## src/rtl/fairy_fetch_stage.sv

```systemverilog
// rtl/fairy_fetch_stage.sv - instruction fetch: PC, single-outstanding SRAM-like request, one-entry decode buffer
// Exception/ERET flush and redirect; decode branches honour the MIPS delay slot.
module fairy_fetch_stage #(
  parameter logic [31:0] RESET_PC   = 32'hBFC00000,
  parameter logic [31:0] EXC_VECTOR = 32'hBFC00380
) (
  input  logic        clk,
  input  logic        reset_n,
  input  logic        exception_i,
  input  logic        eret_i,
  input  logic [31:0] epc_i,
  input  logic        branch_valid_i,
  input  logic [31:0] branch_target_i,
  output logic        inst_req_o,
  output logic [31:0] inst_addr_o,
  input  logic        inst_addr_ok_i,
  input  logic        inst_data_ok_i,
  input  logic [31:0] inst_rdata_i,
  output logic        out_valid_o,
  input  logic        out_ready_i,
  output logic [31:0] inst_o,
  output logic [31:0] pc_o,
  output logic        adel_o
);

  typedef enum logic {S_REQ, S_DATA} state_t;

  state_t      state_q, state_d;
  logic [31:0] npc_q, npc_d;
  logic [31:0] out_pc_q, out_pc_d;
  logic        discard_q, discard_d;
  logic        buf_valid_q, buf_valid_d;
  logic [31:0] buf_inst_q, buf_inst_d;
  logic [31:0] buf_pc_q, buf_pc_d;
  logic        buf_adel_q, buf_adel_d;
  logic        pend_valid_q, pend_valid_d;
  logic [31:0] pend_target_q, pend_target_d;

  logic req;
  logic buf_free;
  logic aligned;
  logic addr_hs;
  logic data_hs;
  logic slot_unrequested;

  always_comb begin
    state_d       = state_q;
    npc_d         = npc_q;
    out_pc_d      = out_pc_q;
    discard_d     = discard_q;
    buf_valid_d   = buf_valid_q;
    buf_inst_d    = buf_inst_q;
    buf_pc_d      = buf_pc_q;
    buf_adel_d    = buf_adel_q;
    pend_valid_d  = pend_valid_q;
    pend_target_d = pend_target_q;

    buf_free = !buf_valid_q || out_ready_i;
    aligned  = (npc_q[1:0] == 2'b00);
    req      = reset_n && (state_q == S_REQ) && aligned && buf_free;
    addr_hs  = req && inst_addr_ok_i;
    data_hs  = (state_q == S_DATA) && inst_data_ok_i;
    // The branch being popped has its delay slot still sitting in npc.
    slot_unrequested = (npc_q == buf_pc_q + 32'd4);

    if (buf_valid_q && out_ready_i) begin
      buf_valid_d = 1'b0;
    end

    case (state_q)
      S_REQ: begin
        if (addr_hs) begin
          state_d  = S_DATA;
          out_pc_d = npc_q;
          if (pend_valid_q) begin
            npc_d        = pend_target_q;
            pend_valid_d = 1'b0;
          end else begin
            npc_d = npc_q + 32'd4;
          end
        end else if (reset_n && !aligned && buf_free) begin
          buf_valid_d = 1'b1;
          buf_inst_d  = 32'h0;
          buf_pc_d    = npc_q;
          buf_adel_d  = 1'b1;
        end
      end
      S_DATA: begin
        if (data_hs) begin
          state_d = S_REQ;
          if (discard_q) begin
            discard_d = 1'b0;
          end else begin
            buf_valid_d = 1'b1;
            buf_inst_d  = inst_rdata_i;
            buf_pc_d    = out_pc_q;
            buf_adel_d  = 1'b0;
          end
        end
      end
      default: state_d = S_REQ;
    endcase

    if (branch_valid_i) begin
      if (slot_unrequested && !addr_hs) begin
        pend_valid_d  = 1'b1;
        pend_target_d = branch_target_i;
      end else begin
        npc_d = branch_target_i;
      end
    end

    // Flush overrides everything above; a transaction still on the bus must be drained silently.
    if (exception_i || eret_i) begin
      npc_d        = exception_i ? EXC_VECTOR : epc_i;
      buf_valid_d  = 1'b0;
      pend_valid_d = 1'b0;
      if (addr_hs || ((state_q == S_DATA) && !data_hs)) begin
        state_d   = S_DATA;
        discard_d = 1'b1;
      end else begin
        state_d   = S_REQ;
        discard_d = 1'b0;
      end
    end
  end

  always_ff @(posedge clk) begin
    if (!reset_n) begin
      state_q       <= S_REQ;
      npc_q         <= RESET_PC;
      out_pc_q      <= 32'h0;
      discard_q     <= 1'b0;
      buf_valid_q   <= 1'b0;
      buf_inst_q    <= 32'h0;
      buf_pc_q      <= 32'h0;
      buf_adel_q    <= 1'b0;
      pend_valid_q  <= 1'b0;
      pend_target_q <= 32'h0;
    end else begin
      state_q       <= state_d;
      npc_q         <= npc_d;
      out_pc_q      <= out_pc_d;
      discard_q     <= discard_d;
      buf_valid_q   <= buf_valid_d;
      buf_inst_q    <= buf_inst_d;
      buf_pc_q      <= buf_pc_d;
      buf_adel_q    <= buf_adel_d;
      pend_valid_q  <= pend_valid_d;
      pend_target_q <= pend_target_d;
    end
  end

  assign inst_req_o  = req;
  assign inst_addr_o = npc_q;
  assign out_valid_o = buf_valid_q;
  assign inst_o      = buf_inst_q;
  assign pc_o        = buf_pc_q;
  assign adel_o      = buf_adel_q;

endmodule

```

## config.mk

```make
export PLATFORM = ihp-sg13g2
export DESIGN_NAME = fairy_fetch_stage
export DESIGN_NICKNAME = d
export VERILOG_FILES = /design/src/rtl/fairy_fetch_stage.sv
export SDC_FILE = /design/constraint.sdc
export NUM_CORES = 1
export LEC_CHECK = 0
export BUFFER_PORTS_ARGS = -buffer_cell sg13g2_buf_2
export CAP_MARGIN = 20
export CELL_PAD_IN_SITES_DETAIL_PLACEMENT = 0
export CELL_PAD_IN_SITES_GLOBAL_PLACEMENT = 2
export CORE_MARGIN = 20
export CORE_UTILIZATION = 39
export DETAILED_ROUTE_END_ITERATION = 10
export MAX_ROUTING_LAYER = Metal4
export PLACE_DENSITY_LB_ADDON = 0.1
export SYNTH_ARGS = -nofsm -noshare
export SYNTH_HDL_FRONTEND = slang
export SYNTH_SLANG_ARGS = --single-unit
```

## constraint.sdc

```tcl
create_clock -name clk -period 4.3 [get_ports clk]
set_input_delay 0.215 -clock clk [delete_from_list [all_inputs] [get_ports clk]]
set_output_delay 0.215 -clock clk [all_outputs]
set_load 0.03 [all_outputs]
```

=== After elaboration in Yosys (flattened, before gate mapping) ===
Cells that the tools add are included.

* Add/sub/neg operators: 2
* Equality and inequality tests: 5
* Muxes and demuxes: 40
* Bitwise gates (word level): 2
* Reductions and logical operators: 25

{| class="wikitable"
|+ Operator list
! kind !! number
|-
| 32-bit 2-to-1 mux || 15
|-
| 32-bit case mux with 2 select lines || 2
|-
| 32-bit by 3-bit adder with 32-bit output (second input constant) || 2
|-
| 32-bit == test || 1
|-
| 1-bit 2-to-1 mux || 20
|-
| 1-bit logical AND || 10
|-
| 1-bit case mux with 2 select lines || 3
|-
| 2-bit AND reduction || 3
|-
| 1-bit logical NOT || 4
|-
| 2-bit by 1-bit inequality test with 1-bit output (second input constant) || 2
|-
| 2-bit inequality test (second input constant) || 2
|-
| 4-bit AND reduction || 1
|-
| 2-bit nonzero test || 2
|-
| 1-bit logical OR || 3
|-
| 2-bit logical NOT || 1
|-
| 1-bit NOT || 2
|-
| 2-bit OR reduction || 1
|}

* Register bits after elaboration: 165
* Input bits: 104
* Output and inout port bits: 99

=== Depth between registers and ports, before layout ===
Gate-level depths: netlist (run 1).

* Word-level depth: 10
* Mapped depth: 13
* Depth with buffers taken out: 9

=== Least setup slack after synthesis (run 1) ===
No wires, ideal clock.

* Path kind: register to register
* From: register buf_pc_q[5], in the netlist pc_o[5]
* To: register npc_q[12], in the netlist inst_addr_o[12]
* Library setup time: 0.119 ns
* Arrival: 1.971 ns
* Data required time: 4.181 ns
* Setup slack: 2.210 ns
* Cell stages (with the launch flop): 14
* Buffers on the path: 4
* Clock period less this slack: 2.090 ns
* Cells stage by stage: dfrbpq_1 buf_8 nand4_1 buf_2 nor4_2 nand3_1 a221oi_1 nand4_1 or4_1 o21ai_1 buf_8 buf_8 mux2_1 a21o_1

* Word-level cells in the longest chain between the ends: 6

{| class="wikitable"
|+ RTL lines
! element !! RTL line !! RTL
|-
| from (decl) || 34 || <nowiki>logic [31:0] buf_pc_q, buf_pc_d;</nowiki>
|-
| from (signal assigned) || 147 || <nowiki>buf_pc_q <= buf_pc_d;</nowiki>
|-
| 32-bit by 3-bit adder with 32-bit output || 64 || <nowiki>slot_unrequested = (npc_q == buf_pc_q + 32'd4);</nowiki>
|-
| 32-bit == test || 64 ||
|-
| 1-bit logical AND || 105 || <nowiki>if (slot_unrequested && !addr_hs) begin</nowiki>
|-
| 32-bit 2-to-1 mux || 105 ||
|-
| 32-bit 2-to-1 mux || 104 || <nowiki>if (branch_valid_i) begin</nowiki>
|-
| 32-bit 2-to-1 mux || 114 || <nowiki>if (exception_i || eret_i) begin</nowiki>
|-
| to (signal assigned) || 142 || <nowiki>npc_q <= npc_d;</nowiki>
|-
| to (decl) || 29 || <nowiki>logic [31:0] npc_q, npc_d;</nowiki>
|}

No other way between the ends.
A chain may end at the register's enable or synchronous reset.

=== Worst setup path after layout (run 1) ===
* From: register buf_pc_q[4], in the netlist pc_o[4]
* To: register pend_target_q[13]

* Word-level cells in the longest chain between the ends: 4

{| class="wikitable"
|+ RTL lines
! element !! RTL line !! RTL
|-
| 32-bit by 3-bit adder with 32-bit output || 64 ||
|-
| 32-bit == test || 64 ||
|-
| 1-bit logical AND || 105 ||
|-
| 2-bit AND reduction (no line) || - ||
|-
| to (signal assigned) || 150 || <nowiki>pend_target_q <= pend_target_d;</nowiki>
|-
| to (decl) || 37 || <nowiki>logic [31:0] pend_target_q, pend_target_d;</nowiki>
|}

No other way between the ends.

==> impl_metrics.py, run 1 <==
metrics = {
    "clock_tree": {
        "clkTransAtPathRegs_ps": 30,
        "tritoncts": "done",
        "postCtsSetupBuffers": 0,
        "htreeDepth": 5,
        "numCtsBuffers": 49,
        "clkLatencyLatePin_ps": 380,
        "cts-resized-gates": 0,
        "clkSinkCount": 165,
        "clockRootBuffer": "buf_8",
        "clock_path_buffers": 3,
    },
    "cells_and_area": {
        "insertedDiodeCount": 0,
        "finalNetCount": 1769,
        "n_fill_cell": 2783,
        "syn2layout_area_growth_pct": 25.2,
        "stdcell_area_sq_mm": 0.0228,
        "drive_gt1_frac": 0.153,
    },
    "sta": {
        "setup_tns_ps": 0,
        "maxSlewHeadroom": 0.836,
        "rsz0062_at_grt": "false",
        "fmax_mhz": 338,
        "final_max_slew_viol_count": 0,
        "finalSetupViolations": 0,
        "drv_fanout": 1,
        "period_share": 0.687,
        "worstMarginPinSlew_ps": 411,
        "hold_viol": 0,
        "fin_ws_ps": 1350,
        "period_needed_ps": 2950,
        "finClkSkew_ps": 7.33,
    },
    "critical_path": {
        "crit_arrival_ps": 3210,
        "cp-end-kind": "flip-flop",
        "r2r_start": "pc_o[4]",
        "crit_required_ps": 4550,
        "timing.rr.end": "pend_target_q[13]",
        "reg2regPathDepth": 13,
        "startpoint_type": "flip-flop",
        "crit_type": "reg -> reg",
        "crit_fanout": 8,
        "r2r_slack_ps": 1350,
    },
    "synthesis": {
        "syn_area_per_cell_sq_um": 14.8,
        "synth_top_flop_cell": "dfrbpq_1",
        "yosysWarnings": 1,
        "synth_top_area_frac": 0.444,
        "ys_top_cells_by_count": "nand2_1, dfrbpq_1, a21oi_1",
        "yosysUniqueCellTypes": 32,
        "synth_area_sq_mm": 0.0182,
        "synth.area.top_cells": "dfrbpq_1, nand2_1, a21oi_1, buf_1, o21ai_1",
        "ys_ff_latch": 165,
        "synth.most_common_cell": "nand2_1",
        "yosysSeqAreaShare": 0.444,
        "yosys.area.top_type": "dfrbpq_1",
        "postSynthCellCount": 1228,
    },
    "hold_path": {
        "worstHoldPathCells": 3,
        "min-delay-start": "branch_target_i[25]",
        "hold_end": "pend_target_q[25]",
        "min_path_type": "in -> reg",
    },
    "power_and_ir_drop": {
        "power.density_mw_per_mm2": 185,
        "leakage_nw": 1520,
        "finalPower_mw": 4.22,
        "ir_drop_mv": 2.90,
    },
    "placement": {
        "pre_cts_slack_ps": 1350,
        "port_buffers": 202,
        "placed_area_sq_mm": 0.0210,
        "gp_congestion": 0.672,
        "post-dp-hpwl_mm": 40.1,
    },
    "die": {
        "tap-cell-count": 0,
        "die_h_um": 256,
        "core_sq_mm": 0.0456,
        "rows": 56,
        "initial_core_util": 0.399,
        "dieArea_sq_mm": 0.0656,
        "io-pin-count": 203,
        "fp.dieW_um": 256,
    },
    "routing": {
        "wl_metal4_mm": 1.01,
        "wl_per_cell_um": 29.7,
        "drc_errors": 0,
        "vias": 9674,
        "drt_first_pass_iters": 5,
        "wl_metal3_mm": 24.1,
        "metal2Wirelength_mm": 24.4,
        "wl_mm": 49.5,
        "routed_via_density": 5.80,
        "drtIter0Drc": 495,
        "ant_nets": 0,
    },
    "flow_run": {
        "max_cap_violations": 0,
    },
    "grt": {
        "grt_pass1_wl_mm": 74.1,
        "grt-ovfl-total": 0,
        "grt_max_degree": 17,
        "antenna_found_initial": 0,
        "grt_usage": 0.138,
        "grt_pass1_vias": 10300,
    },
    "outcome": {
        "status": "finished, violations left",
        "violations": "max-fanout violations",
    },
}
==> flip-flops by register name (all words and copies together), names as in the netlist, 32 cells and up <==
name           cells
pc_o              32
inst_o            32
out_pc_q          32
inst_addr_o       32
pend_target_q     32
==> worst max-delay path, stage by stage (launching register included) <==
cell and delay, ps:
dfrbpq_1 260, and4_1 210, nand4_1 300, nor4_1 320, mux2_1 230, a22oi_1 90, nand4_1 250, nor3_1 350
buf_1 230, buf_2 150, buf_1 120, buf_1 160, nand2b_1 110, a21oi_1 60
==> stage by stage <==
step | hold slack [ps] | cells | utilization
after floorplan | 259 | 1392 | -
after global placement | 271 | 1596 | 0.460
after detailed placement | 277 | 1596 | 0.460
after CTS | 0.462 | 1667 | 0.499
after global routing | 0.273 | 1668 | 0.500
final | 21.4 | 1668 | 0.500
==> worst max-delay path by stage <==
stage	from	endpoint	slack, ps
2_1_floorplan	pc_o[5]	inst_addr_o[12]	2210
3_3_place_gp	pc_o[5]	pend_target_q[14]	1410
3_5_place_dp	pc_o[5]	pend_target_q[18]	1350
4_1_cts	pc_o[5]	pend_target_q[18]	1330
5_1_grt	pc_o[5]	pend_target_q[18]	1000
6_report	pc_o[4]	pend_target_q[13]	1350
==> report_power, final <==
group / internal [mW] / switching, mW
logic: 0.147 / 0.234
clock network: 1.11 / 0.540
registers: 2.14 / 0.0505
total: 3.39 / 0.825
==> area by class of cell <==
class	instances	area, sq um	share of cell area
multi-input combinational	885	8630	0.379
sequential	165	8080	0.355
timing repair buffer	356	3120	0.137
clock buffer	49	1500	0.0660
tie	165	1200	0.0525
inverter	43	234	0.0103
clock inverter	5	27.2	0.00119
==> per-layer routing <==
layer,part of all wire,GRT usage
Metal3,0.49,0.175
Metal5,0,-
Metal4,0.020,0.000466
Metal2,0.49,0.227
==> cells by family after synthesis <==
kind of cell,after synthesis,share of synthesized area
muxes,37,0.0369
other,1,0.000398
and+or+nand+nor,524,0.248
xor gates and xnor gates,28,0.0223
AOI/OAI and AO/OA,296,0.167
DFF,165,0.444
buffers and inverters,177,0.0818
==> cell usage in the layout, fill, tap and decap left out, types with 8 or more instances in the layout <==
cell,Yosys,final
or2_1,8,8
dlygate4sd3_1,0,18
a21oi_1,128,128
inv_1,43,48
dfrbpq_1,165,165
and3_1,14,14
xor2_1,14,14
nor3_1,55,55
a22oi_1,28,28
nor2_1,77,77
nand3_1,50,50
nand2_1,172,172
buf_2,7,204
a21o_1,28,28
buf_8,13,33
nand2b_1,44,44
buf_1,106,134
mux2_1,37,37
o21ai_1,75,75
buf_16,0,16
nor4_1,15,15
a221oi_1,37,37
xnor2_1,14,14
nor2b_1,26,26
and4_1,8,8
nand4_1,24,24
tiehi,1,165
and2_1,22,22
==> what timing repair did <==
action,in CTS,in global routing
setup endpoints to repair,0,0
endpoints found under the hold margin,17,1
hold buffers,17,1
(Power assumes the default switching activity.)
==> inputs of run 2 (changes only) <==
CORE_UTILIZATION = 36   (was 39)
clock period = 2.8 ns   (was 4.3 ns; I/O delays follow)
==> impl_metrics.py, run 2 (synthesized netlist as in run 1, its figures left out) <==
metrics = {
    "sta": {
        "maxSlewHeadroom": 0.785,
        "rsz0062_at_grt": "false",
        "final_max_slew_viol_count": 0,
        "period_share": 0.920,
        "finClkSkew_ps": 5.93,
        "finalSetupViolations": 0,
        "period_needed_ps": 2570,
        "worstMarginPinSlew_ps": 538,
        "fin_ws_ps": 225,
        "drv_fanout": 1,
        "hold_viol": 0,
        "setup_tns_ps": 0,
        "fmax_mhz": 388,
    },
    "power_and_ir_drop": {
        "pwr-share-clk": 0.385,
        "combPwrFrac": 0.100,
        "ir_drop_mv": 2.73,
        "p_sw_mw": 1.26,
        "seqPwrFrac": 0.514,
        "power.density_mw_per_mm2": 270,
        "swShare": 0.193,
        "intPower_mw": 5.26,
        "leakage_nw": 1680,
    },
    "critical_path": {
        "cpMaxStageDelayCell": "nor4_1",
        "path_depth": 13,
        "crit_buf_inv": 4,
        "reg2regPathDepth": 13,
        "crit_required_ps": 3060,
        "cp-end-kind": "flip-flop",
        "cp_slowest_stage_delay_ps": 290,
        "startpoint_type": "flip-flop",
        "crit_fanout": 8,
        "crit_arrival_ps": 2830,
        "crit_family": "simple AND/OR/NAND/NOR gates",
        "cp_common_cell": "nand4_1",
        "crit_chain": "nand4_1 -> buf_1 -> nor4_1 -> nand4_1 -> nand3_1 -> nand4_1 -> or4_1 -> o21ai_1 -> buf_8 -> buf_2 -> buf_2 -> mux2_1 -> a21o_1",
        "crit_type": "reg -> reg",
    },
    "grt": {
        "grt_pass1_vias": 10400,
        "grt_max_degree": 17,
        "grt-ovfl-total": 0,
        "grt_pass1_wl_mm": 74.7,
        "antenna_found_initial": 0,
        "grt_usage": 0.130,
    },
    "clock_tree": {
        "clock_path_buffers": 3,
        "clkTransAtPathRegs_ps": 30,
        "numCtsBuffers": 49,
        "clockRootBuffer": "buf_8",
        "htreeDepth": 5,
        "clkLatencyLatePin_ps": 380,
        "clkSinkCount": 165,
        "tritoncts": "done",
    },
    "outcome": {
        "status": "finished, violations left",
        "violations": "max-fanout violations",
    },
    "cells_and_area": {
        "final_common_cell": "buf_2",
        "layout_common_cells": "buf_2, nand2_1, dfrbpq_1, tiehi, buf_1",
        "multi_input_area_sq_mm": 0.00865,
        "stdcell_area_sq_mm": 0.0241,
        "insertedDiodeCount": 0,
        "finalNonFillerCells": 1754,
        "n_fill_cell": 3022,
        "syn2layout_area_growth_pct": 32.4,
        "drive_gt1_frac": 0.149,
        "finalNetCount": 1855,
        "regArea_sq_mm": 0.00808,
    },
    "placement": {
        "pre_cts_slack_ps": 192,
        "port_buffers": 202,
        "dp_cells": 1608,
        "placed_area_sq_mm": 0.0211,
        "gp_congestion": 0.671,
        "post-dp-hpwl_mm": 40.7,
    },
    "die": {
        "io-pin-count": 203,
        "core_sq_mm": 0.0493,
        "dieArea_sq_mm": 0.0702,
        "rows": 58,
        "tap-cell-count": 0,
        "die_h_um": 265,
        "fp.dieW_um": 265,
        "initial_core_util": 0.370,
    },
    "hold_path": {
        "min_path_type": "in -> reg",
        "worstHoldPathCells": 3,
    },
    "routing": {
        "drt_first_pass_iters": 4,
        "drtIter0Drc": 415,
        "wl_mm": 50.6,
        "wl_per_cell_um": 28.8,
        "drc_errors": 0,
        "routed_via_density": 5.62,
        "vias": 9861,
        "ant_nets": 0,
    },
    "flow_run": {
        "max_cap_violations": 0,
    },
}
run 2: power by group through the flow:
stage,clock (mW),combinational [mW],sequential (mW)
2_1_floorplan,0,0.332,3.39
6_report,2.51,0.655,3.36
3_5_place_dp,0,0.578,3.38
4_1_cts,2.56,0.658,3.36
5_1_grt,2.66,0.723,3.37
3_3_place_gp,0,0.577,3.38
run 2: worst register-to-register path, delay by kind of cell (launching register included):
kind / cells / stage delay [ps]
buf+inv: 4 / 600
compound gates: 2 / 300
simple gates: 6 / 1120
mux: 1 / 190
flops: 1 / 260
run 2: routing by layer:
metal   vias to the layer above  wire (um)  GRT usage
Metal5                        -          0          -
Metal3                      132      24800      0.168
Metal1                     5259          -          -
Metal2                     4470      24900      0.209
Metal4                        0        896    0.00192
run 2: worst paths after layout:
check / startpoint / endpoint / slack (ps)
worst min register to register: out_pc_q[1] / out_pc_q[1] / 280
worst max register to register: pc_o[11] / inst_addr_o[31] / 230
worst min-delay path: epc_i[25] / inst_addr_o[25] / 20
worst max-delay path: pc_o[11] / inst_addr_o[31] / 230
run 2: repair_timing:
action	CTS	global route
setup buffers	0	2
hold endpoints to repair	90	0
hold buffers	90	0
endpoints found under the setup margin	0	8
gates resized for setup	0	2
run 2: per-stage QoR:
step,power (mW),util,hold WS (ps)
after floorplan,3.73,-,236
after global placement,3.96,0.428,271
after detailed placement,3.96,0.428,275
after CTS,6.57,0.489,1.90
after global routing,6.75,0.490,6.17
final,6.52,0.490,19.0
run 2: area by class of cell:
| class | count | area share |
|---|---|---|
| Multi-Input combinational cell | 885 | 0.359 |
| Clock buffer | 49 | 0.0624 |
| Clock inverter | 5 | 0.00113 |
| Inverter | 43 | 0.00970 |
| Tie cell | 165 | 0.0497 |
| Sequential cell | 165 | 0.335 |
| Timing Repair Buffer | 442 | 0.183 |
==> inputs of run 3 (changes only) <==
BUFFER_PORTS_ARGS = unset   (was -buffer_cell sg13g2_buf_2)
CORE_UTILIZATION = 40   (was 36)
DONT_BUFFER_PORTS = 1   (was unset)
==> impl_metrics.py, run 3 (synthesized netlist as in run 1, its figures left out) <==
metrics = {
    "outcome": {
        "status": "finished, violations left",
        "violations": "max-fanout violations",
    },
    "routing": {
        "ant_nets": 0,
        "drc_errors": 0,
        "routed_via_density": 5.93,
        "vias": 9517,
        "drt_first_pass_iters": 5,
        "wl_per_cell_um": 31.1,
        "drtIter0Drc": 413,
        "wl_mm": 49.9,
    },
    "sta": {
        "maxSlewHeadroom": 0.778,
        "finalSetupViolations": 0,
        "period_needed_ps": 2590,
        "hold_viol": 0,
        "period_share": 0.925,
        "finClkSkew_ps": 17.0,
        "worstMarginPinSlew_ps": 557,
        "final_max_slew_viol_count": 0,
        "rsz0062_at_grt": "false",
        "setup_tns_ps": 0,
        "fmax_mhz": 386,
        "drv_fanout": 1,
    },
    "die": {
        "fp.dieW_um": 253,
        "die_h_um": 253,
        "tap-cell-count": 0,
        "core_sq_mm": 0.0443,
        "io-pin-count": 203,
        "rows": 55,
        "initial_core_util": 0.411,
        "dieArea_sq_mm": 0.0642,
    },
    "critical_path": {
        "r2r_start": "pc_o[3]",
        "cp-end-kind": "flip-flop",
        "crit_fanout": 7,
        "crit_type": "reg -> reg",
        "reg2regPathDepth": 12,
        "r2r_slack_ps": 210,
        "crit_required_ps": 3060,
        "crit_arrival_ps": 2850,
        "startpoint_type": "flip-flop",
        "timing.rr.end": "inst_addr_o[21]",
    },
    "cells_and_area": {
        "layout_common_cells": "nand2_1, buf_1, tiehi",
        "drive_gt1_frac": 0.0417,
        "insertedDiodeCount": 0,
        "finalNetCount": 1707,
        "syn2layout_area_growth_pct": 25.6,
        "finalNonFillerCells": 1606,
        "final_common_cell": "nand2_1",
    },
    "placement": {
        "gp_congestion": 0.676,
        "port_buffers": 0,
        "dp_cells": 1432,
        "post-dp-hpwl_mm": 39.8,
    },
    "hold_path": {
        "hold_end": "inst_addr_o[7]",
        "min-delay-start": "exception_i",
        "min_path_type": "in -> reg",
        "worstHoldPathCells": 2,
    },
    "clock_tree": {
        "htreeDepth": 5,
        "tritoncts": "done",
        "clock_path_buffers": 3,
        "clkTransAtPathRegs_ps": 30,
        "clockRootBuffer": "buf_8",
        "numCtsBuffers": 49,
        "clkSinkCount": 165,
        "clkLatencyLatePin_ps": 380,
    },
    "grt": {
        "grt_max_degree": 17,
        "grt-ovfl-total": 0,
        "grt_pass1_vias": 9935,
        "antenna_found_initial": 0,
        "grt_usage": 0.140,
        "grt_pass1_wl_mm": 74.0,
    },
    "power_and_ir_drop": {
        "power.density_mw_per_mm2": 283,
        "leakage_nw": 1450,
        "ir_drop_mv": 10.7,
    },
    "flow_run": {
        "max_cap_violations": 0,
    },
}
-- run 3: changes by cell type in the layout (fill, tap and decap cells not counted), sizes merged --
cell / change
buf: -170
dlygate4sd3: +22
-- run 3: area by class of cell --
cell class,count,area [sq um]
fill,2631,21400
multi-input combinational,885,8650
sequential,165,8090
timing repair buffer,294,3180
clock buffer,49,1500
tie,165,1200
inverter,43,234
clock inverter,5,27.2
-- run 3: per-stage QoR --
step	area [sq um]	util	power (mW)	hold WS, ps	setup WS (ps)
finish	22900	0.516	6.48	47.3	209
detailed placement	19400	0.439	3.87	241	258
CTS	22800	0.515	6.52	21.0	57.9
global route	22900	0.516	6.70	26.8	9.16
global placement	19400	0.439	3.87	240	309
floorplan	19400	-	3.73	236	710
-- run 3: worst max path at each step --
stage	slack [ps]	depth (start not counted)	start	end
final	210	12	pc_o[3]	inst_addr_o[21]
after global routing	9	13	pc_o[7]	inst_addr_o[21]
after CTS	60	11	pc_o[24]	inst_addr_o[21]
after detailed placement	260	11	pc_o[24]	inst_addr_o[28]
after global placement	310	11	pc_o[24]	inst_addr_o[28]
after floorplan	710	13	pc_o[5]	inst_addr_o[12]
-- run 3: repair_timing --
item | in CTS | in global routing
gates resized for setup | 0 | 5
setup buffers | 0 | 8
hold buffers | 112 | 0
hold endpoints to repair | 102 | 0
endpoints found under the setup margin | 0 | 18
-- run 3: power by group --
group | internal (mW) | total, mW | switching [mW]
Combinational | 0.237 | 0.566 | 0.329
Clock | 1.70 | 2.53 | 0.829
Sequential | 3.28 | 3.38 | 0.102
Total | 5.22 | 6.48 | 1.26
-- run 3: critical path, stage by stage, from the launching register on --
cell           delay [ps]
dfrbpq_1              210
buf_1                 260
nand2_1               100
o21ai_1               150
nand4_1               130
nor4_1                240
nand4_1               150
or4_1                 260
o21ai_1               180
buf_4                 170
mux2_1                160
o21ai_1                70
dlygate4sd3_1         390
-- run 3: routing by layer --
metal	up-vias	global-route usage	wire (um)
Metal1	4962	-	-
Metal2	4404	0.228	24200
Metal3	151	0.182	24900
Metal4	0	0	845
Metal5	-	-	0
